[src/rtl/fetch_decode_register_pkg.sv]
// GENERAL_DEFS: shared definitions for the fetch/decode pipeline register.
//   WORD                 - address width
//   flush_pipeline_sig   - flush request encoding (FLUSH_PIPELINE kills in-flight work)
//   fd_state_e           - pairing FSM states (EXPECT_FIRST, HAVE_PREFIX)
//   PREFIX_111xx         - halfword[15:11] patterns that open a 32-bit Thumb instruction
package GENERAL_DEFS;

    localparam int unsigned WORD = 32;

    typedef enum logic {
        NO_FLUSH       = 1'b0,
        FLUSH_PIPELINE = 1'b1
    } flush_pipeline_sig;

    typedef enum logic {
        EXPECT_FIRST = 1'b0,
        HAVE_PREFIX  = 1'b1
    } fd_state_e;

    localparam logic [4:0] PREFIX_11101 = 5'b11101;
    localparam logic [4:0] PREFIX_11110 = 5'b11110;
    localparam logic [4:0] PREFIX_11111 = 5'b11111;

endpackage

[src/rtl/fetch_decode_register_if.sv]
// fetch_decode_register_if: fetch-to-decode bundle.
//   Inputs to the register : instr_hw_i, program_counter_i, is_valid_i,
//                            stall_i, flush_pipeline_i
//   Outputs to decode      : instr_hw1_o, instr_hw2_o, is_32bit_o,
//                            program_counter_o, is_valid_o
//   master - fetch/hazard side (drives the inputs, observes the outputs)
//   slave  - the pipeline register itself
interface fetch_decode_register_if;
    import GENERAL_DEFS::*;

    logic [15:0]       instr_hw_i;
    logic [WORD-1:0]   program_counter_i;
    logic              is_valid_i;
    logic              stall_i;
    flush_pipeline_sig flush_pipeline_i;

    logic [15:0]       instr_hw1_o;
    logic [15:0]       instr_hw2_o;
    logic              is_32bit_o;
    logic [WORD-1:0]   program_counter_o;
    logic              is_valid_o;

    modport master (
        output instr_hw_i, program_counter_i, is_valid_i, stall_i, flush_pipeline_i,
        input  instr_hw1_o, instr_hw2_o, is_32bit_o, program_counter_o, is_valid_o
    );

    modport slave (
        input  instr_hw_i, program_counter_i, is_valid_i, stall_i, flush_pipeline_i,
        output instr_hw1_o, instr_hw2_o, is_32bit_o, program_counter_o, is_valid_o
    );

endinterface

[src/rtl/fetch_decode_register_prefix_detect.sv]
// thumb32_prefix_detect: combinational classifier, flags a halfword whose
// bits[15:11] mark it as the first half of a 32-bit Thumb instruction.
//   hw        - halfword under test
//   is_prefix - 1 when hw[15:11] is 11101, 11110 or 11111
// Only needed when 32-bit pairing is built in (macro THUMB32_PAIR_EN).
`ifdef THUMB32_PAIR_EN
module thumb32_prefix_detect
    import GENERAL_DEFS::*;
(
    input  logic [15:0] hw,
    output logic        is_prefix
);

    always_comb begin
        is_prefix = 1'b0;
        case (hw[15:11])
            PREFIX_11101,
            PREFIX_11110,
            PREFIX_11111: is_prefix = 1'b1;
            default:      is_prefix = 1'b0;
        endcase
    end

endmodule
`endif

[src/rtl/fetch_decode_register.sv]
// fetch_decode_register: IF/ID pipeline register that reassembles 32-bit
// Thumb instructions from two consecutive fetched halfwords.
//   clk_i      - clock, all state on rising edge
//   reset_n_i  - synchronous active-low reset (beats flush and stall)
//   bus        - fetch_decode_register_if.slave (fetch inputs, stall, flush,
//                decode-side outputs)
// Macro THUMB32_PAIR_EN: when defined, prefix halfwords are held and merged
// with the following halfword; when undefined every valid halfword passes
// straight through as a 16-bit instruction.
module fetch_decode_register
    import GENERAL_DEFS::*;
(
    input  logic                         clk_i,
    input  logic                         reset_n_i,
    fetch_decode_register_if.slave       bus
);

    fd_state_e       state, next_state;
    logic            valid_q, next_valid;
    logic [15:0]     hw1_q, next_hw1;
    logic [WORD-1:0] pc_q, next_pc;

`ifdef THUMB32_PAIR_EN
    logic [15:0]     hw2_q, next_hw2;
    logic            is32_q, next_is32;
    logic [15:0]     pfx_hw_q, next_pfx_hw;
    logic [WORD-1:0] pfx_pc_q, next_pfx_pc;
    logic            is_prefix;

    thumb32_prefix_detect u_prefix_detect (
        .hw        (bus.instr_hw_i),
        .is_prefix (is_prefix)
    );
`endif

    always_ff @(posedge clk_i) begin
        if (!reset_n_i) begin
            state <= EXPECT_FIRST;
        end else begin
            state <= next_state;
        end
    end

    always_ff @(posedge clk_i) begin
        if (!reset_n_i) begin
            valid_q  <= 1'b0;
            hw1_q    <= '0;
            pc_q     <= '0;
`ifdef THUMB32_PAIR_EN
            hw2_q    <= '0;
            is32_q   <= 1'b0;
            pfx_hw_q <= '0;
            pfx_pc_q <= '0;
`endif
        end else begin
            valid_q  <= next_valid;
            hw1_q    <= next_hw1;
            pc_q     <= next_pc;
`ifdef THUMB32_PAIR_EN
            hw2_q    <= next_hw2;
            is32_q   <= next_is32;
            pfx_hw_q <= next_pfx_hw;
            pfx_pc_q <= next_pfx_pc;
`endif
        end
    end

    // Flush outranks stall; flush only touches valid and state, data outputs
    // keep their last values.
    always_comb begin
        next_state  = state;
        next_valid  = valid_q;
        next_hw1    = hw1_q;
        next_pc     = pc_q;
`ifdef THUMB32_PAIR_EN
        next_hw2    = hw2_q;
        next_is32   = is32_q;
        next_pfx_hw = pfx_hw_q;
        next_pfx_pc = pfx_pc_q;
`endif
        if (bus.flush_pipeline_i == FLUSH_PIPELINE) begin
            next_valid  = 1'b0;
            next_state  = EXPECT_FIRST;
`ifdef THUMB32_PAIR_EN
            next_pfx_hw = '0;
            next_pfx_pc = '0;
`endif
        end else if (!bus.stall_i) begin
            next_valid = 1'b0;
`ifdef THUMB32_PAIR_EN
            if (bus.is_valid_i) begin
                if (state == HAVE_PREFIX) begin
                    // Second halfword is taken as-is, never re-classified.
                    next_hw1   = pfx_hw_q;
                    next_hw2   = bus.instr_hw_i;
                    next_is32  = 1'b1;
                    next_pc    = pfx_pc_q;
                    next_valid = 1'b1;
                    next_state = EXPECT_FIRST;
                end else if (is_prefix) begin
                    next_pfx_hw = bus.instr_hw_i;
                    next_pfx_pc = bus.program_counter_i;
                    next_state  = HAVE_PREFIX;
                end else begin
                    next_hw1   = bus.instr_hw_i;
                    next_hw2   = '0;
                    next_is32  = 1'b0;
                    next_pc    = bus.program_counter_i;
                    next_valid = 1'b1;
                end
            end
`else
            if (bus.is_valid_i && state == EXPECT_FIRST) begin
                next_hw1   = bus.instr_hw_i;
                next_pc    = bus.program_counter_i;
                next_valid = 1'b1;
            end
`endif
        end
    end

    assign bus.instr_hw1_o       = hw1_q;
    assign bus.program_counter_o = pc_q;
    assign bus.is_valid_o        = valid_q;
`ifdef THUMB32_PAIR_EN
    assign bus.instr_hw2_o       = hw2_q;
    assign bus.is_32bit_o        = is32_q;
`else
    assign bus.instr_hw2_o       = '0;
    assign bus.is_32bit_o        = 1'b0;
`endif

endmodule

[src/flat_wrapper.sv]
// flat-port wrapper written by rule: the top's interface ports become plain ports
module fetch_decode_register_flat import GENERAL_DEFS::*;
  (clk_i, reset_n_i, bus_instr_hw_i, bus_program_counter_i, bus_is_valid_i, bus_stall_i, bus_flush_pipeline_i, bus_instr_hw1_o, bus_instr_hw2_o, bus_is_32bit_o, bus_program_counter_o, bus_is_valid_o);
  fetch_decode_register_if bus_i ();
  input  logic clk_i;
  input  logic reset_n_i;
  input wire logic [$bits(bus_i.instr_hw_i)-1:0] bus_instr_hw_i;
  input wire logic [$bits(bus_i.program_counter_i)-1:0] bus_program_counter_i;
  input wire logic [$bits(bus_i.is_valid_i)-1:0] bus_is_valid_i;
  input wire logic [$bits(bus_i.stall_i)-1:0] bus_stall_i;
  input wire logic [$bits(bus_i.flush_pipeline_i)-1:0] bus_flush_pipeline_i;
  output wire logic [$bits(bus_i.instr_hw1_o)-1:0] bus_instr_hw1_o;
  output wire logic [$bits(bus_i.instr_hw2_o)-1:0] bus_instr_hw2_o;
  output wire logic [$bits(bus_i.is_32bit_o)-1:0] bus_is_32bit_o;
  output wire logic [$bits(bus_i.program_counter_o)-1:0] bus_program_counter_o;
  output wire logic [$bits(bus_i.is_valid_o)-1:0] bus_is_valid_o;
  assign bus_i.instr_hw_i = bus_instr_hw_i;
  assign bus_i.program_counter_i = bus_program_counter_i;
  assign bus_i.is_valid_i = bus_is_valid_i;
  assign bus_i.stall_i = bus_stall_i;
  assign bus_i.flush_pipeline_i = bus_flush_pipeline_i;
  assign bus_instr_hw1_o = bus_i.instr_hw1_o;
  assign bus_instr_hw2_o = bus_i.instr_hw2_o;
  assign bus_is_32bit_o = bus_i.is_32bit_o;
  assign bus_program_counter_o = bus_i.program_counter_o;
  assign bus_is_valid_o = bus_i.is_valid_o;
  fetch_decode_register u_core (.clk_i(clk_i), .reset_n_i(reset_n_i), .bus(bus_i));
endmodule
[config.mk]
export PLATFORM = asap7
export DESIGN_NAME = fetch_decode_register_flat
export DESIGN_NICKNAME = d
export VERILOG_FILES = /design/src/rtl/fetch_decode_register_pkg.sv /design/src/rtl/fetch_decode_register_if.sv /design/src/rtl/fetch_decode_register_prefix_detect.sv /design/src/rtl/fetch_decode_register.sv /design/src/flat_wrapper.sv
export SDC_FILE = /design/constraint.sdc
export NUM_CORES = 1
export LEC_CHECK = 0
export BUFFER_PORTS_ARGS = -buffer_cell BUFx2_ASAP7_75t_R
export CAP_MARGIN = 0
export CORE_MARGIN = 0.5
export CORE_UTILIZATION = 45
export CORNER = WC
export CTS_CLUSTER_SIZE = 40
export DETAILED_ROUTE_END_ITERATION = 8
export PLACE_DENSITY_LB_ADDON = 0.3
export REMOVE_ABC_BUFFERS = 1
export SYNTH_ARGS = -nofsm -noshare
export SYNTH_HDL_FRONTEND = slang
export SYNTH_HIERARCHICAL = 1
export SYNTH_MINIMUM_KEEP_SIZE = 0
export SYNTH_SLANG_ARGS = --single-unit
[constraint.sdc]
# times in ps, capacitances in fF
create_clock -name clk_i -period 300 [get_ports clk_i]
set_clock_uncertainty 15 [all_clocks]
set_input_delay 60 -clock clk_i [delete_from_list [all_inputs] [get_ports clk_i]]
set_output_delay 60 -clock clk_i [all_outputs]
set_load 5 [all_outputs]
Word level (Yosys, flattened, before mapping):

Index checks and enable logic that the tools add are counted.
Widths: inputs -> output; s select.

* word-level logic and storage cells: 9
* input bits: 53
* output and inout port bits: 66
* flip-flop bits (word level): 49

* reduce and logical (&&, ||, !) cells: 2
* muxes and demuxes: 1
* bitwise logic cells: 3

Operators by type and width (number)
* $not 1->1: 3
* $reduce_and 3->1: 1
* $reduce_or 2->1: 1
* $mux 1: 1

Longest topological paths before layout:

Gate-level depths: netlist of run 1.

* word-level depth: 2
* gate-level depth with buffers: 6
* mapped depth without buffers: 3

Worst setup path before layout of run 1:

OpenSTA, ideal clock, no wires.

* path kind: input-to-reg
* from: input bus_flush_pipeline_i
* to: register u_core.hw1_q[0], in the netlist u_core/bus.instr_hw1_o[0]
* required time: 258.1 ps
* arrival time: 253.9 ps
* path slack: 4.2 ps
* stages on the path: 6
* buffers on the path: 3
* path through: INVx1 > AND3x1 > BUFx3 > BUFx6f > OA211x2 > BUFx6f

* word-level cells in the longest chain between the ends: 2

Ends and longest elaborated chain
* start, declared: line flat_wrapper.sv:11 `input wire logic [$bits(bus_i.flush_pipeline_i)-1:0] bus_flush_pipeline_i;`
* $not 1->1 (no line)
* $reduce_and 3->1 (no line)
* end signal, assigned: line fetch_decode_register.sv:57 `hw1_q <= next_hw1;`
* end, declared: line fetch_decode_register.sv:20 `logic [15:0] hw1_q, next_hw1;`

Every way passes these cells.
A chain may end at the register's enable or synchronous reset.

Worst setup path after layout of run 1:

* from: register u_core.hw1_q[4], in the netlist u_core/bus.instr_hw1_o[4]
* to: output bus_instr_hw1_o[4]

RTL lines
* end, declared: line flat_wrapper.sv:12 `output wire logic [$bits(bus_i.instr_hw1_o)-1:0] bus_instr_hw1_o;`

No word-level cell between the ends.

==> out/qor.json, run 1 <==
{
  "post_synth_fa_ha_maj_area_fraction": {"value": 0, "unit": "%"},
  "worst_hold_path_type": {"value": "input port to flop"},
  "die-area": {"value": 101, "unit": "sq um"},
  "dieHeight": {"value": 10.0, "unit": "microns"},
  "critical-path-top-delay-family": {"value": "flip-flops"},
  "crit_buf_inv": {"value": 2},
  "final_hold_viol_count": {"value": 0},
  "cap_viol_max_count": {"value": 0},
  "initial_utilization": {"value": 45.9, "unit": "%"},
  "core_outline_area": {"value": 79.9, "unit": "sq um"},
  "cp_slowest_stage_delay": {"value": 91, "unit": "ps"},
  "routed_wire_length_per_instance": {"value": 1.57, "unit": "microns"},
  "clk_transition_reported_paths": {"value": 71, "unit": "ps"},
  "count_of_antenna_diodes_in_the_layout": {"value": 0},
  "ir_drop": {"value": 2500, "unit": "uV"},
  "critical_path.slowest_cell": {"value": "DFFHQNx1_ASAP7_75t_R"},
  "violations": {"value": "negative setup slack"},
  "vias_per_cell": {"value": 6.06},
  "synth_comb_area_leader": {"value": "buffers and inverters"},
  "relSlewSlack": {"value": 67.2, "unit": "%"},
  "design_area": {"value": 42.7, "unit": "sq um"},
  "clock_power_share": {"value": 28.0, "unit": "%"},
  "dominantRegCellSynth": {"value": "DFFHQNx1_ASAP7_75t_R"},
  "cts_max_level": {"value": 2},
  "p_seq_share": {"value": 49.0, "unit": "%"},
  "setup_repair_after_global_routing_missed_its_margin": {"value": "yes"},
  "fin_ws": {"value": -14.8, "unit": "ps"},
  "routabilityCongestion": {"value": 0.530},
  "finalSetupViolCount": {"value": 49},
  "ys_seq_area_share": {"value": 39.0, "unit": "%"},
  "critPathKind": {"value": "flop to primary output"},
  "drt-total-wl": {"value": 680, "unit": "microns"},
  "final_antenna_net_count": {"value": 0},
  "grt_pass1_wl": {"value": 1070, "unit": "microns"},
  "grt_pass1_vias": {"value": 2566},
  "yosysTopAreaCell": {"value": "DFFHQNx1_ASAP7_75t_R"},
  "std_cell_rows": {"value": 33},
  "async_reset_ff_share": {"value": 0, "unit": "%"},
  "maximum_achievable_frequency": {"value": 3180, "unit": "MHz"},
  "detailed_place.area": {"value": 39.1, "unit": "sq um"},
  "yosys.area_share.simple": {"value": 14.9, "unit": "%"},
  "core_utilization_of_the_finished_layout": {"value": 53.4, "unit": "%"},
  "place_inst": {"value": 399},
  "layout_cell_share_with_drive_strength_beyond_1": {"value": 53.7, "unit": "%"},
  "synth.top_cells.by_count": {"value": "INVx1_ASAP7_75t_R, DFFHQNx1_ASAP7_75t_R, BUFx2_ASAP7_75t_R"},
  "dp_hpwl": {"value": 466, "unit": "microns"},
  "synthDominantCellAreaShare": {"value": 39.0, "unit": "%"},
  "period_minus_slack": {"value": 315, "unit": "ps"},
  "clkSinkCount": {"value": 49},
  "worst_setup_path_start_kind": {"value": "flop"},
  "post_synth_instance_area": {"value": 36.7, "unit": "sq um"},
  "final-instance-count-excl-fill": {"value": 433},
  "drtPass1Iterations": {"value": 4},
  "drt_drc_violations_left": {"value": 0},
  "grt_max_degree": {"value": 51},
  "complex_gate_fraction_of_the_synthesized_area": {"value": 15.2, "unit": "%"},
  "grt_util_all_layers": {"value": 8.17, "unit": "%"},
  "placement.io_buffers": {"value": 101},
  "cts-root-to-sink-buffers": {"value": 2},
  "cellPowerDensity": {"value": 7830, "unit": "mW/mm^2"},
  "outcome": {"value": "finished with violations"},
  "ordered_list_of_cells_on_the_worst_path": {"value": "INVx1 -> BUFx3"},
  "synthesis.instances": {"value": 293},
  "drt_iter0_markers": {"value": 67},
  "worst-path-max-fanout": {"value": 2},
  "final-max-slew-violation-count": {"value": 0},
  "ys_seq_elements": {"value": 49},
  "data_required_time_of_the_critical_path": {"value": 225, "unit": "ps"},
  "netlist-cell-type-count": {"value": 19},
  "fraction_of_synthesized_cell_area_in_xor_and_xnor_cells": {"value": 0, "unit": "%"},
  "insertion_delay": {"value": 85, "unit": "ps"},
  "tritoncts.num_buffers": {"value": 5},
  "timing_worst_slew_pin_value": {"value": 105, "unit": "ps"},
  "tritoncts": {"value": "done"},
  "finalCritPeriodShare": {"value": 105, "unit": "%"},
  "yosysWarnings": {"value": 33},
  "critical_path.endpoint_type": {"value": "primary output"},
  "leading_cell_type_by_number_of_instances_after_synthesis": {"value": "INVx1_ASAP7_75t_R"},
  "dr_total_vias": {"value": 2626},
  "cts.root.buffer_cell": {"value": "BUFx2_ASAP7_75t_R"},
  "number_of_top_level_design_ports": {"value": 119},
  "combPwrFrac": {"value": 23.0, "unit": "%"},
  "cellLeakagePower": {"value": 590, "unit": "nW"},
  "synth_top_cells_by_area": {"value": "DFFHQNx1_ASAP7_75t_R, OA211x2_ASAP7_75t_R, OR4x1_ASAP7_75t_R, BUFx2_ASAP7_75t_R, BUFx6f_ASAP7_75t_R"},
  "finalPower": {"value": 0.334, "unit": "mW"},
  "synthToLayoutAreaGrowth": {"value": 16.4, "unit": "%"},
  "cp.arrival": {"value": 240, "unit": "ps"},
  "global_route.overflow_total": {"value": 0},
  "p_sw": {"value": 0.0928, "unit": "mW"},
  "avgSynthCellArea": {"value": 0.125, "unit": "sq um"},
  "design.final.nets": {"value": 419},
  "die-width": {"value": 10.0, "unit": "microns"},
  "p_int": {"value": 0.241, "unit": "mW"},
  "power.share.switching": {"value": 27.8, "unit": "%"}
}
## power by group through the flow
stage               Clock [mW]  Combinational [mW]  Sequential (mW)
floorplan                    0              0.0398            0.170
detailed placement           0              0.0694            0.170
finish                  0.0936              0.0767            0.164
global placement             0              0.0694            0.170
global route            0.0997              0.0794            0.164
CTS                     0.0954              0.0743            0.164
## flip-flops by register name (all words and copies together), names as in the netlist
| name | count |
|---|---|
| u_core/bus.program_counter_o | 32 |
| u_core/bus.is_valid_o | 1 |
| u_core/bus.instr_hw1_o | 16 |
## routing by layer
metal	vias up	global-route usage, %	wire [microns]
M1	1061	-	-
M2	1305	18.9	284
M3	198	15.8	304
M4	62	2.95	65
M5	0	2.29	26
M6	0	0	0
M7	-	0	0
## worst register-to-register path, stage by stage (launching register included)
cell and delay, ps:
DFFHQNx1_ASAP7_75t_R 94, BUFx2_ASAP7_75t_R 36, BUFx2_ASAP7_75t_R 29, NAND2x1_ASAP7_75t_R 15
AND4x1_ASAP7_75t_R 49
## stage by stage
step	hold slack [ps]	worst slack (ps)	setup TNS, ps
after floorplan	49.1	-86.4	-4061
after global placement	81.4	-1.18	-14.5
after detailed placement	84.0	-1.89	-22.7
after CTS	2.59	-17.1	-527
after global routing	3.20	-29.3	-1052
final	11.6	-14.8	-392
## cell type report
class | instances | area (sq um)
multi-input combinational | 102 | 11.0
tap | 66 | 1.92
fill | 454 | 37.2
timing repair buffer | 139 | 11.4
clock inverter | 1 | 0.0729
inverter | 52 | 2.30
sequential | 49 | 14.3
clock buffer | 7 | 0.919
tie | 17 | 0.744
## final timing paths
path | from | end | slack [ps] | depth (start not counted)
worst max-delay path | u_core/bus.instr_hw1_o[4] | bus_instr_hw1_o[4] | -15 | 2
worst min register to register | u_core/bus.program_counter_o[21] | u_core/bus.program_counter_o[21] | 98 | 2
worst min-delay path | bus_instr_hw_i[8] | u_core/bus.instr_hw1_o[8] | 12 | 3
worst max register to register | u_core/bus.is_valid_o | u_core/bus.is_valid_o | 49 | 4
## kinds of logic after synthesis
family	Yosys count
DFF	49
AOI/OAI and AO/OA	48
and+or+nand+nor	54
buffers and inverters	141
other	1
## what timing repair did
item,4_1_cts,5_1_grt
setup buffers,10,15
setup endpoints to repair,49,49
hold endpoints to repair,0,1
cloned,0,0
resized for setup,49,0
hold buffers,0,1
## cell usage in the layout, fill, tap and decap left out, drive strengths merged, types with 17 or more instances in the layout
cell type,synthesis,routed
DFFHQN,49,49
BUF,89,146
INV,52,53
OR4,47,47
OA211,47,47
TIELO,1,17
(Power assumes the default switching activity.)
==> run 2: changes to the inputs <==
==> constraint.sdc (replaced) <==
# times in ps, capacitances in fF
create_clock -name clk_i -period 265 [get_ports clk_i]
set_clock_uncertainty 15 [all_clocks]
set_input_delay 53 -clock clk_i [delete_from_list [all_inputs] [get_ports clk_i]]
set_output_delay 53 -clock clk_i [all_outputs]
set_load 5 [all_outputs]
==> run 2 against run 1 <==
The flow still finishes with violations (negative setup slack). Clock-buffer cell count unchanged. Combinational power up 15%. First-iteration DRC count up 7.5%. Power up 4.1%. Sequential share of layout area down 0.13 points. Hold slack worse by 5.1 ps. Utilization up 0.20 points. Worst setup slack worse by 22 ps. Register-to-register slack worse by 10 ps. Global-route usage up 0.22 points. Cell area up 0.38%. Non-clock buffer count up 8.
==> out/qor.json, run 2 (synthesized netlist as in run 1, its figures left out) <==
{
  "routed_wire_length_per_instance": {"value": 1.56, "unit": "microns", "change": "-0.72%"},
  "design.final.nets": {"value": 427, "change": "+1.9%"},
  "tritoncts.num_buffers": {"value": 5, "change": "unchanged"},
  "placement.io_buffers": {"value": 101, "change": "unchanged"},
  "cts_max_level": {"value": 2, "change": "unchanged"},
  "synthToLayoutAreaGrowth": {"value": 16.8, "unit": "%"},
  "timing_worst_slew_pin_value": {"value": 93.2, "unit": "ps", "change": "-11.7 ps"},
  "drt_iter0_markers": {"value": 72, "change": "+7.5%"},
  "min_to": {"value": "u_core/bus.instr_hw1_o[8]"},
  "fin_ws": {"value": -36.5, "unit": "ps", "change": "-21.6 ps"},
  "finalSetupViolCount": {"value": 49, "change": "unchanged"},
  "relSlewSlack": {"value": 70.9, "unit": "%", "change": "+3.6 points"},
  "drt_drc_violations_left": {"value": 0, "change": "unchanged"},
  "clk_transition_reported_paths": {"value": 65, "unit": "ps", "change": "-6 ps"},
  "grt_util_all_layers": {"value": 8.39, "unit": "%", "change": "+0.22 points"},
  "grt_max_degree": {"value": 34, "change": "-33%"},
  "core_outline_area": {"value": 79.9, "unit": "sq um", "change": "unchanged"},
  "violations": {"value": "negative setup slack"},
  "data_required_time_of_the_critical_path": {"value": 197, "unit": "ps", "change": "-28 ps"},
  "final-max-slew-violation-count": {"value": 0, "change": "unchanged"},
  "cp.arrival": {"value": 233, "unit": "ps", "change": "-6 ps"},
  "ir_drop": {"value": 2650, "unit": "uV", "change": "+6.2%"},
  "drtPass1Iterations": {"value": 2, "change": "-2"},
  "seq_area": {"value": 14.3, "unit": "sq um", "change": "unchanged"},
  "final_cell_mix": {"value": "BUFx2_ASAP7_75t_R, BUFx3_ASAP7_75t_R, INVx1_ASAP7_75t_R, DFFHQNx1_ASAP7_75t_R"},
  "dp_hpwl": {"value": 484, "unit": "microns", "change": "+4.0%"},
  "final_hold_viol_count": {"value": 0, "change": "unchanged"},
  "dr_wl_m3": {"value": 305, "unit": "microns", "change": "+0.33%"},
  "grt_pass1_vias": {"value": 2655, "change": "+3.5%"},
  "setup.reg_to_reg.worst_slack": {"value": 39, "unit": "ps", "change": "-10 ps"},
  "number_of_top_level_design_ports": {"value": 119, "change": "unchanged"},
  "maximum_achievable_frequency": {"value": 3320, "unit": "MHz"},
  "layout_cell_share_with_drive_strength_beyond_1": {"value": 54.5, "unit": "%", "change": "+0.87 points"},
  "initial_utilization": {"value": 45.9, "unit": "%", "change": "unchanged"},
  "cts-root-to-sink-buffers": {"value": 2, "change": "unchanged"},
  "hold-path-cell-count": {"value": 3, "change": "unchanged"},
  "routabilityCongestion": {"value": 0.520, "change": "-1.9%"},
  "clkSinkCount": {"value": 49, "change": "unchanged"},
  "cellLeakagePower": {"value": 593, "unit": "nW", "change": "+0.57%"},
  "rr_startpoint": {"value": "u_core/bus.program_counter_o[5]"},
  "tritoncts": {"value": "done"},
  "timing.hold.worst.start": {"value": "bus_instr_hw_i[8]"},
  "finalSetupTns": {"value": -1593, "unit": "ps", "change": "-1201 ps"},
  "finalCritPeriodShare": {"value": 114, "unit": "%"},
  "grt_pass1_wl": {"value": 1100, "unit": "microns", "change": "+2.0%"},
  "dieHeight": {"value": 10.0, "unit": "microns", "change": "unchanged"},
  "fin_hold_ws": {"value": 6.57, "unit": "ps", "change": "-5.08 ps"},
  "critPathKind": {"value": "flop to primary output"},
  "critical_path.endpoint_type": {"value": "primary output"},
  "insertion_delay": {"value": 82, "unit": "ps", "change": "-3 ps"},
  "area_of_the_multi_input_gates": {"value": 11.0, "unit": "sq um", "change": "unchanged"},
  "final_antenna_net_count": {"value": 0, "change": "unchanged"},
  "reg2reg_depth": {"value": 4, "change": "unchanged"},
  "vias_per_cell": {"value": 6.18, "change": "+1.9%"},
  "route.m4.wl": {"value": 76, "unit": "microns", "change": "+17%"},
  "cellPowerDensity": {"value": 8120, "unit": "mW/mm^2", "change": "+3.7%"},
  "count_of_antenna_diodes_in_the_layout": {"value": 0, "change": "unchanged"},
  "m2Wirelength": {"value": 272, "unit": "microns", "change": "-4.2%"},
  "layout.cells.most_common": {"value": "BUFx2_ASAP7_75t_R"},
  "std_cell_rows": {"value": 33, "change": "unchanged"},
  "cts.root.buffer_cell": {"value": "BUFx2_ASAP7_75t_R"},
  "outcome": {"value": "finished with violations"},
  "num-fill-cells": {"value": 462, "change": "+1.8%"},
  "period_minus_slack": {"value": 301, "unit": "ps"},
  "die-area": {"value": 101, "unit": "sq um", "change": "unchanged"},
  "worst_hold_path_type": {"value": "input port to flop"},
  "cap_viol_max_count": {"value": 0, "change": "unchanged"},
  "setup_repair_after_global_routing_missed_its_margin": {"value": "yes"},
  "worstReg2RegEnd": {"value": "u_core/bus.program_counter_o[5]"},
  "worst_setup_path_start_kind": {"value": "flop"},
  "dr_total_vias": {"value": 2719, "change": "+3.5%"},
  "largest_reg_flops": {"value": 32, "change": "unchanged"},
  "drt-total-wl": {"value": 686, "unit": "microns", "change": "+0.88%"},
  "die-width": {"value": 10.0, "unit": "microns", "change": "unchanged"},
  "global_route.overflow_total": {"value": 0, "change": "unchanged"},
  "worst-path-max-fanout": {"value": 2, "change": "unchanged"}
}
[run 2: cell count changes in the layout (fill, tap and decap cells not counted)]
| cell | previous run | this run |
|---|---|---|
| BUFx3_ASAP7_75t_R | 51 | 52 |
| BUFx2_ASAP7_75t_R | 85 | 93 |
| INVx3_ASAP7_75t_R | 2 | 1 |
| BUFx24_ASAP7_75t_R | 1 | 0 |
[run 2: worst max-delay path by stage]
stage                                               start                              end  slack, ps
final                           u_core/bus.instr_hw1_o[4]               bus_instr_hw1_o[4]        -36
after global routing      u_core/bus.program_counter_o[9]         bus_program_counter_o[9]        -51
after CTS                           u_core/bus.is_valid_o                   bus_is_valid_o        -39
after detailed placement                      bus_stall_i  u_core/bus.program_counter_o[4]        -27
after global placement                        bus_stall_i  u_core/bus.program_counter_o[4]        -29
after floorplan                      bus_flush_pipeline_i        u_core/bus.instr_hw1_o[0]       -114
[run 2: layout make-up]
cell class / count / share of cell area (%)
Clock buffer: 7 / 1.29
Inverter: 52 / 5.38
Timing Repair Buffer: 147 / 28.0
Multi-Input combinational cell: 102 / 25.7
Tap cell: 66 / 4.49
Tie cell: 17 / 1.74
Sequential cell: 49 / 33.4
[run 2: critical path: stages (launching register included)]
cell and delay (ps):
DFFHQNx1_ASAP7_75t_R 86, INVx1_ASAP7_75t_R 24, BUFx3_ASAP7_75t_R 40
[run 2: power breakdown]
group          internal [mW]  leakage [nW]  switching [mW]
sequential             0.183           130         0.00231
clock                 0.0234          7.54          0.0509
combinational         0.0392           455          0.0486
total                  0.245           593           0.102
[run 2: what timing repair did]
action / 4_1_cts / 5_1_grt
gates cloned: 0 / 0
setup buffers: 17 / 13
endpoints found under the hold margin: 1 / 0
gates resized for setup: 49 / 0
pin swaps: 0 / 0
endpoints found under the setup margin: 49 / 49
hold buffers: 1 / 0
[run 2: metal layers]
metal,GRT usage [%],part of all wire (%)
M2,18.9,40
M3,16.0,44
M4,3.52,11
M5,2.68,4.7
M6,0,0
M7,0,0
[run 2: metrics by stage]
| stage | instances | instance area (sq um) | power [mW] | utilization (%) | setup WS (ps) |
|---|---|---|---|---|---|
| 6_report | 440 | 42.8 | 0.348 | 53.6 | -36.5 |
| 2_1_floorplan | 220 | 28.4 | 0.237 | - | -114 |
| 3_3_place_gp | 402 | 39.3 | 0.271 | 49.2 | -28.6 |
| 4_1_cts | 427 | 41.9 | 0.347 | 52.4 | -38.6 |
| 3_5_place_dp | 402 | 39.3 | 0.271 | 49.2 | -27.0 |
| 5_1_grt | 440 | 42.8 | 0.358 | 53.6 | -51.0 |
==> run 3: changes to the inputs <==
--- a/config.mk
+++ b/config.mk
@@ -16,6 +16,4 @@
 export REMOVE_ABC_BUFFERS = 1
 export SYNTH_ARGS = -nofsm -noshare
 export SYNTH_HDL_FRONTEND = slang
-export SYNTH_HIERARCHICAL = 1
-export SYNTH_MINIMUM_KEEP_SIZE = 0
 export SYNTH_SLANG_ARGS = --single-unit
==> run 3 against run 2 <==
The run still ends with negative setup slack unresolved. Routed wire length fell by 0.73%. Synthesized cell count did not move. Utilization fell by 0.73 points. Flip-flop and latch count did not move. Sequential power barely moved. Final cell count fell by 1.8%. Global-route usage fell by 0.22 points. Non-clock buffer count fell by 9. Cell area fell by 1.4%. Register-to-register slack got worse by 26 ps. Highest routed layer unchanged.
==> out/qor.json, run 3 <==
{
  "clk_transition_reported_paths": {"value": 70, "unit": "ps", "change": "+5 ps"},
  "detailed_place.area": {"value": 38.9, "unit": "sq um", "change": "-1.1%"},
  "worst-path-max-fanout": {"value": 2, "change": "unchanged"},
  "synthToLayoutAreaGrowth": {"value": 15.2, "unit": "%"},
  "cp_slowest_stage_delay": {"value": 95, "unit": "ps", "change": "+9 ps"},
  "synthesis.instances": {"value": 293, "change": "unchanged"},
  "tritoncts.num_buffers": {"value": 5, "change": "unchanged"},
  "drt-total-wl": {"value": 681, "unit": "microns", "change": "-0.73%"},
  "insertion_delay": {"value": 82, "unit": "ps", "change": "about the same"},
  "finalSetupTns": {"value": -1764, "unit": "ps", "change": "-172 ps"},
  "cts.root.buffer_cell": {"value": "BUFx2_ASAP7_75t_R"},
  "outcome": {"value": "finished with violations"},
  "design_area": {"value": 42.3, "unit": "sq um", "change": "-1.4%"},
  "place_inst": {"value": 397, "change": "-1.2%"},
  "finalSetupViolCount": {"value": 49, "change": "unchanged"},
  "drt_drc_violations_left": {"value": 0, "change": "unchanged"},
  "async_reset_ff_share": {"value": 0, "unit": "%", "change": "unchanged"},
  "setup_repair_after_global_routing_missed_its_margin": {"value": "yes"},
  "netlist-cell-type-count": {"value": 19, "change": "unchanged"},
  "final_hold_viol_count": {"value": 0, "change": "unchanged"},
  "synthDominantCellAreaShare": {"value": 39.0, "unit": "%", "change": "unchanged"},
  "dieHeight": {"value": 10.0, "unit": "microns", "change": "unchanged"},
  "relSlewSlack": {"value": 68.5, "unit": "%", "change": "-2.4 points"},
  "ordered_list_of_cells_on_the_worst_path": {"value": "INVx1 -> BUFx3"},
  "ys_seq_elements": {"value": 49, "change": "unchanged"},
  "finalCritPeriodShare": {"value": 116, "unit": "%", "change": "+1.9 points"},
  "post_synth_instance_area": {"value": 36.7, "unit": "sq um", "change": "unchanged"},
  "core_outline_area": {"value": 79.9, "unit": "sq um", "change": "unchanged"},
  "grt_util_all_layers": {"value": 8.18, "unit": "%", "change": "-0.22 points"},
  "finalPower": {"value": 0.357, "unit": "mW", "change": "+2.6%"},
  "violations": {"value": "negative setup slack"},
  "number_of_top_level_design_ports": {"value": 119, "change": "unchanged"},
  "std_cell_rows": {"value": 33, "change": "unchanged"},
  "tritoncts": {"value": "done"},
  "synth.top_cells.by_count": {"value": "INVx1_ASAP7_75t_R, DFFHQNx1_ASAP7_75t_R, BUFx2_ASAP7_75t_R"},
  "num-fill-cells": {"value": 443, "change": "-4.1%"},
  "critical-path-top-delay-family": {"value": "flip-flops"},
  "data_required_time_of_the_critical_path": {"value": 197, "unit": "ps", "change": "about the same"},
  "design.final.nets": {"value": 418, "change": "-2.1%"},
  "global_route.overflow_total": {"value": 0, "change": "unchanged"},
  "leading_cell_type_by_number_of_instances_after_synthesis": {"value": "INVx1_ASAP7_75t_R"},
  "final-instance-count-excl-fill": {"value": 432, "change": "-1.8%"},
  "period_minus_slack": {"value": 306, "unit": "ps", "change": "+4.93 ps"},
  "fin_ws": {"value": -41.4, "unit": "ps", "change": "-4.93 ps"},
  "maximum_achievable_frequency": {"value": 3260, "unit": "MHz", "change": "-1.6%"},
  "layout.cells.most_common": {"value": "BUFx2_ASAP7_75t_R"},
  "final_cell_mix": {"value": "BUFx2_ASAP7_75t_R, BUFx3_ASAP7_75t_R, INVx1_ASAP7_75t_R, DFFHQNx1_ASAP7_75t_R"},
  "final_antenna_net_count": {"value": 0, "change": "unchanged"},
  "pre_cts_slack": {"value": -23.3, "unit": "ps", "change": "+3.68 ps"},
  "synth_top_cells_by_area": {"value": "DFFHQNx1_ASAP7_75t_R, OA211x2_ASAP7_75t_R, OR4x1_ASAP7_75t_R, BUFx2_ASAP7_75t_R, BUFx6f_ASAP7_75t_R"},
  "routed_wire_length_per_instance": {"value": 1.58, "unit": "microns", "change": "+1.1%"},
  "grt_max_degree": {"value": 51, "change": "+50%"},
  "critical_path.slowest_cell": {"value": "DFFHQNx1_ASAP7_75t_R"},
  "die-width": {"value": 10.0, "unit": "microns", "change": "unchanged"},
  "initial_utilization": {"value": 45.9, "unit": "%", "change": "unchanged"},
  "cellPowerDensity": {"value": 8440, "unit": "mW/mm^2", "change": "+4.0%"},
  "count_of_antenna_diodes_in_the_layout": {"value": 0, "change": "unchanged"},
  "critPathKind": {"value": "flop to primary output"},
  "cellLeakagePower": {"value": 583, "unit": "nW", "change": "-1.7%"},
  "cts-root-to-sink-buffers": {"value": 2, "change": "unchanged"},
  "drt_iter0_markers": {"value": 76, "change": "+5.6%"},
  "routabilityCongestion": {"value": 0.532, "change": "+2.2%"},
  "worst_hold_path_type": {"value": "input port to flop"},
  "core_utilization_of_the_finished_layout": {"value": 52.9, "unit": "%", "change": "-0.73 points"},
  "fin_hold_ws": {"value": 8.02, "unit": "ps", "change": "+1.45 ps"},
  "die-area": {"value": 101, "unit": "sq um", "change": "unchanged"},
  "avgSynthCellArea": {"value": 0.125, "unit": "sq um", "change": "unchanged"},
  "yosysTopAreaCell": {"value": "DFFHQNx1_ASAP7_75t_R"},
  "drtPass1Iterations": {"value": 4, "change": "+2"},
  "worst_setup_path_start_kind": {"value": "flop"},
  "ir_drop": {"value": 2510, "unit": "uV", "change": "-5.2%"},
  "vias_per_cell": {"value": 6.18, "change": "about the same"},
  "placement.io_buffers": {"value": 101, "change": "unchanged"},
  "crit_buf_inv": {"value": 2, "change": "unchanged"},
  "ys_seq_area_share": {"value": 39.0, "unit": "%", "change": "unchanged"},
  "cp.arrival": {"value": 238, "unit": "ps", "change": "+5 ps"},
  "grt_pass1_vias": {"value": 2561, "change": "-3.5%"},
  "cap_viol_max_count": {"value": 0, "change": "unchanged"},
  "largest_reg_flops": {"value": 32, "change": "unchanged"},
  "critical_path.endpoint_type": {"value": "primary output"},
  "dp_hpwl": {"value": 463, "unit": "microns", "change": "-4.3%"},
  "dr_total_vias": {"value": 2671, "change": "-1.8%"},
  "timing_worst_slew_pin_value": {"value": 101, "unit": "ps", "change": "+7.71 ps"},
  "grt_pass1_wl": {"value": 1080, "unit": "microns", "change": "-1.3%"},
  "clkSinkCount": {"value": 49, "change": "unchanged"},
  "layout_cell_share_with_drive_strength_beyond_1": {"value": 53.6, "unit": "%", "change": "-0.99 points"},
  "final-max-slew-violation-count": {"value": 0, "change": "unchanged"},
  "cts_max_level": {"value": 2, "change": "unchanged"},
  "dominantRegCellSynth": {"value": "DFFHQNx1_ASAP7_75t_R"},
  "yosysWarnings": {"value": 1, "change": "-97%"}
}
run 3: cell counts after synthesis:
No cell type changed its count.
run 3: kinds of logic after synthesis:
| family | count (synthesis) | share of synthesized area, % |
|---|---|---|
| buf+inv | 141 | 30.9 |
| simple gates | 54 | 14.9 |
| compound gates | 48 | 15.2 |
| other cells | 1 | 0.119 |
| flops | 49 | 39.0 |
run 3: final cells by class:
cell class                 instances  area, sq um  share of cell area, %
clock buffer                       6        0.569                   1.35
clock inverter                     2        0.146                  0.345
inverter                          52         2.30                   5.45
multi-input combinational        102         11.0                   26.1
sequential                        49         14.3                   33.8
tap                               66         1.92                   4.55
tie                               17        0.744                   1.76
timing repair buffer             138         11.3                   26.6
run 3: path summary, 6_finish.rpt:
path,startpoint,depth (start not counted),slack (ps),to
hold reg to reg,u_core.bus.program_counter_o[25],2,98,u_core.bus.program_counter_o[25]
setup / recovery,u_core.bus.is_valid_o,2,-41,bus_is_valid_o
setup reg to reg,u_core.bus.is_valid_o,4,13,u_core.bus.is_valid_o
hold / removal,bus_program_counter_i[24],3,8,u_core.bus.program_counter_o[24]
run 3: worst reg2reg max path, stage by stage, from the launching register on:
cell and delay [ps]:
DFFHQNx1_ASAP7_75t_R 95, BUFx2_ASAP7_75t_R 37, BUFx2_ASAP7_75t_R 29, NAND2x1_ASAP7_75t_R 15, AND4x1_ASAP7_75t_R 48
run 3: where the power goes:
group	total, mW	internal [mW]	switching [mW]
logic	0.0863	0.0375	0.0484
clock network	0.0852	0.0305	0.0547
registers	0.185	0.183	0.00233
total	0.357	0.251	0.105
run 3: what timing repair did:
item	4_1_cts	5_1_grt
pin swaps	0	0
resized for setup	49	0
setup buffers	12	15
hold buffers	0	0
setup endpoints to repair	49	49
gates cloned	0	0
run 3: per-layer routing:
layer / global-route usage [%] / vias to the layer above / routed length [microns]
M2: 19.6 / 1334 / 266
M5: 3.10 / 0 / 38
M1: - / 1059 / -
M4: 3.19 / 62 / 86
M3: 14.5 / 216 / 289
M7: 0 / - / 0
M6: 0 / 0 / 0
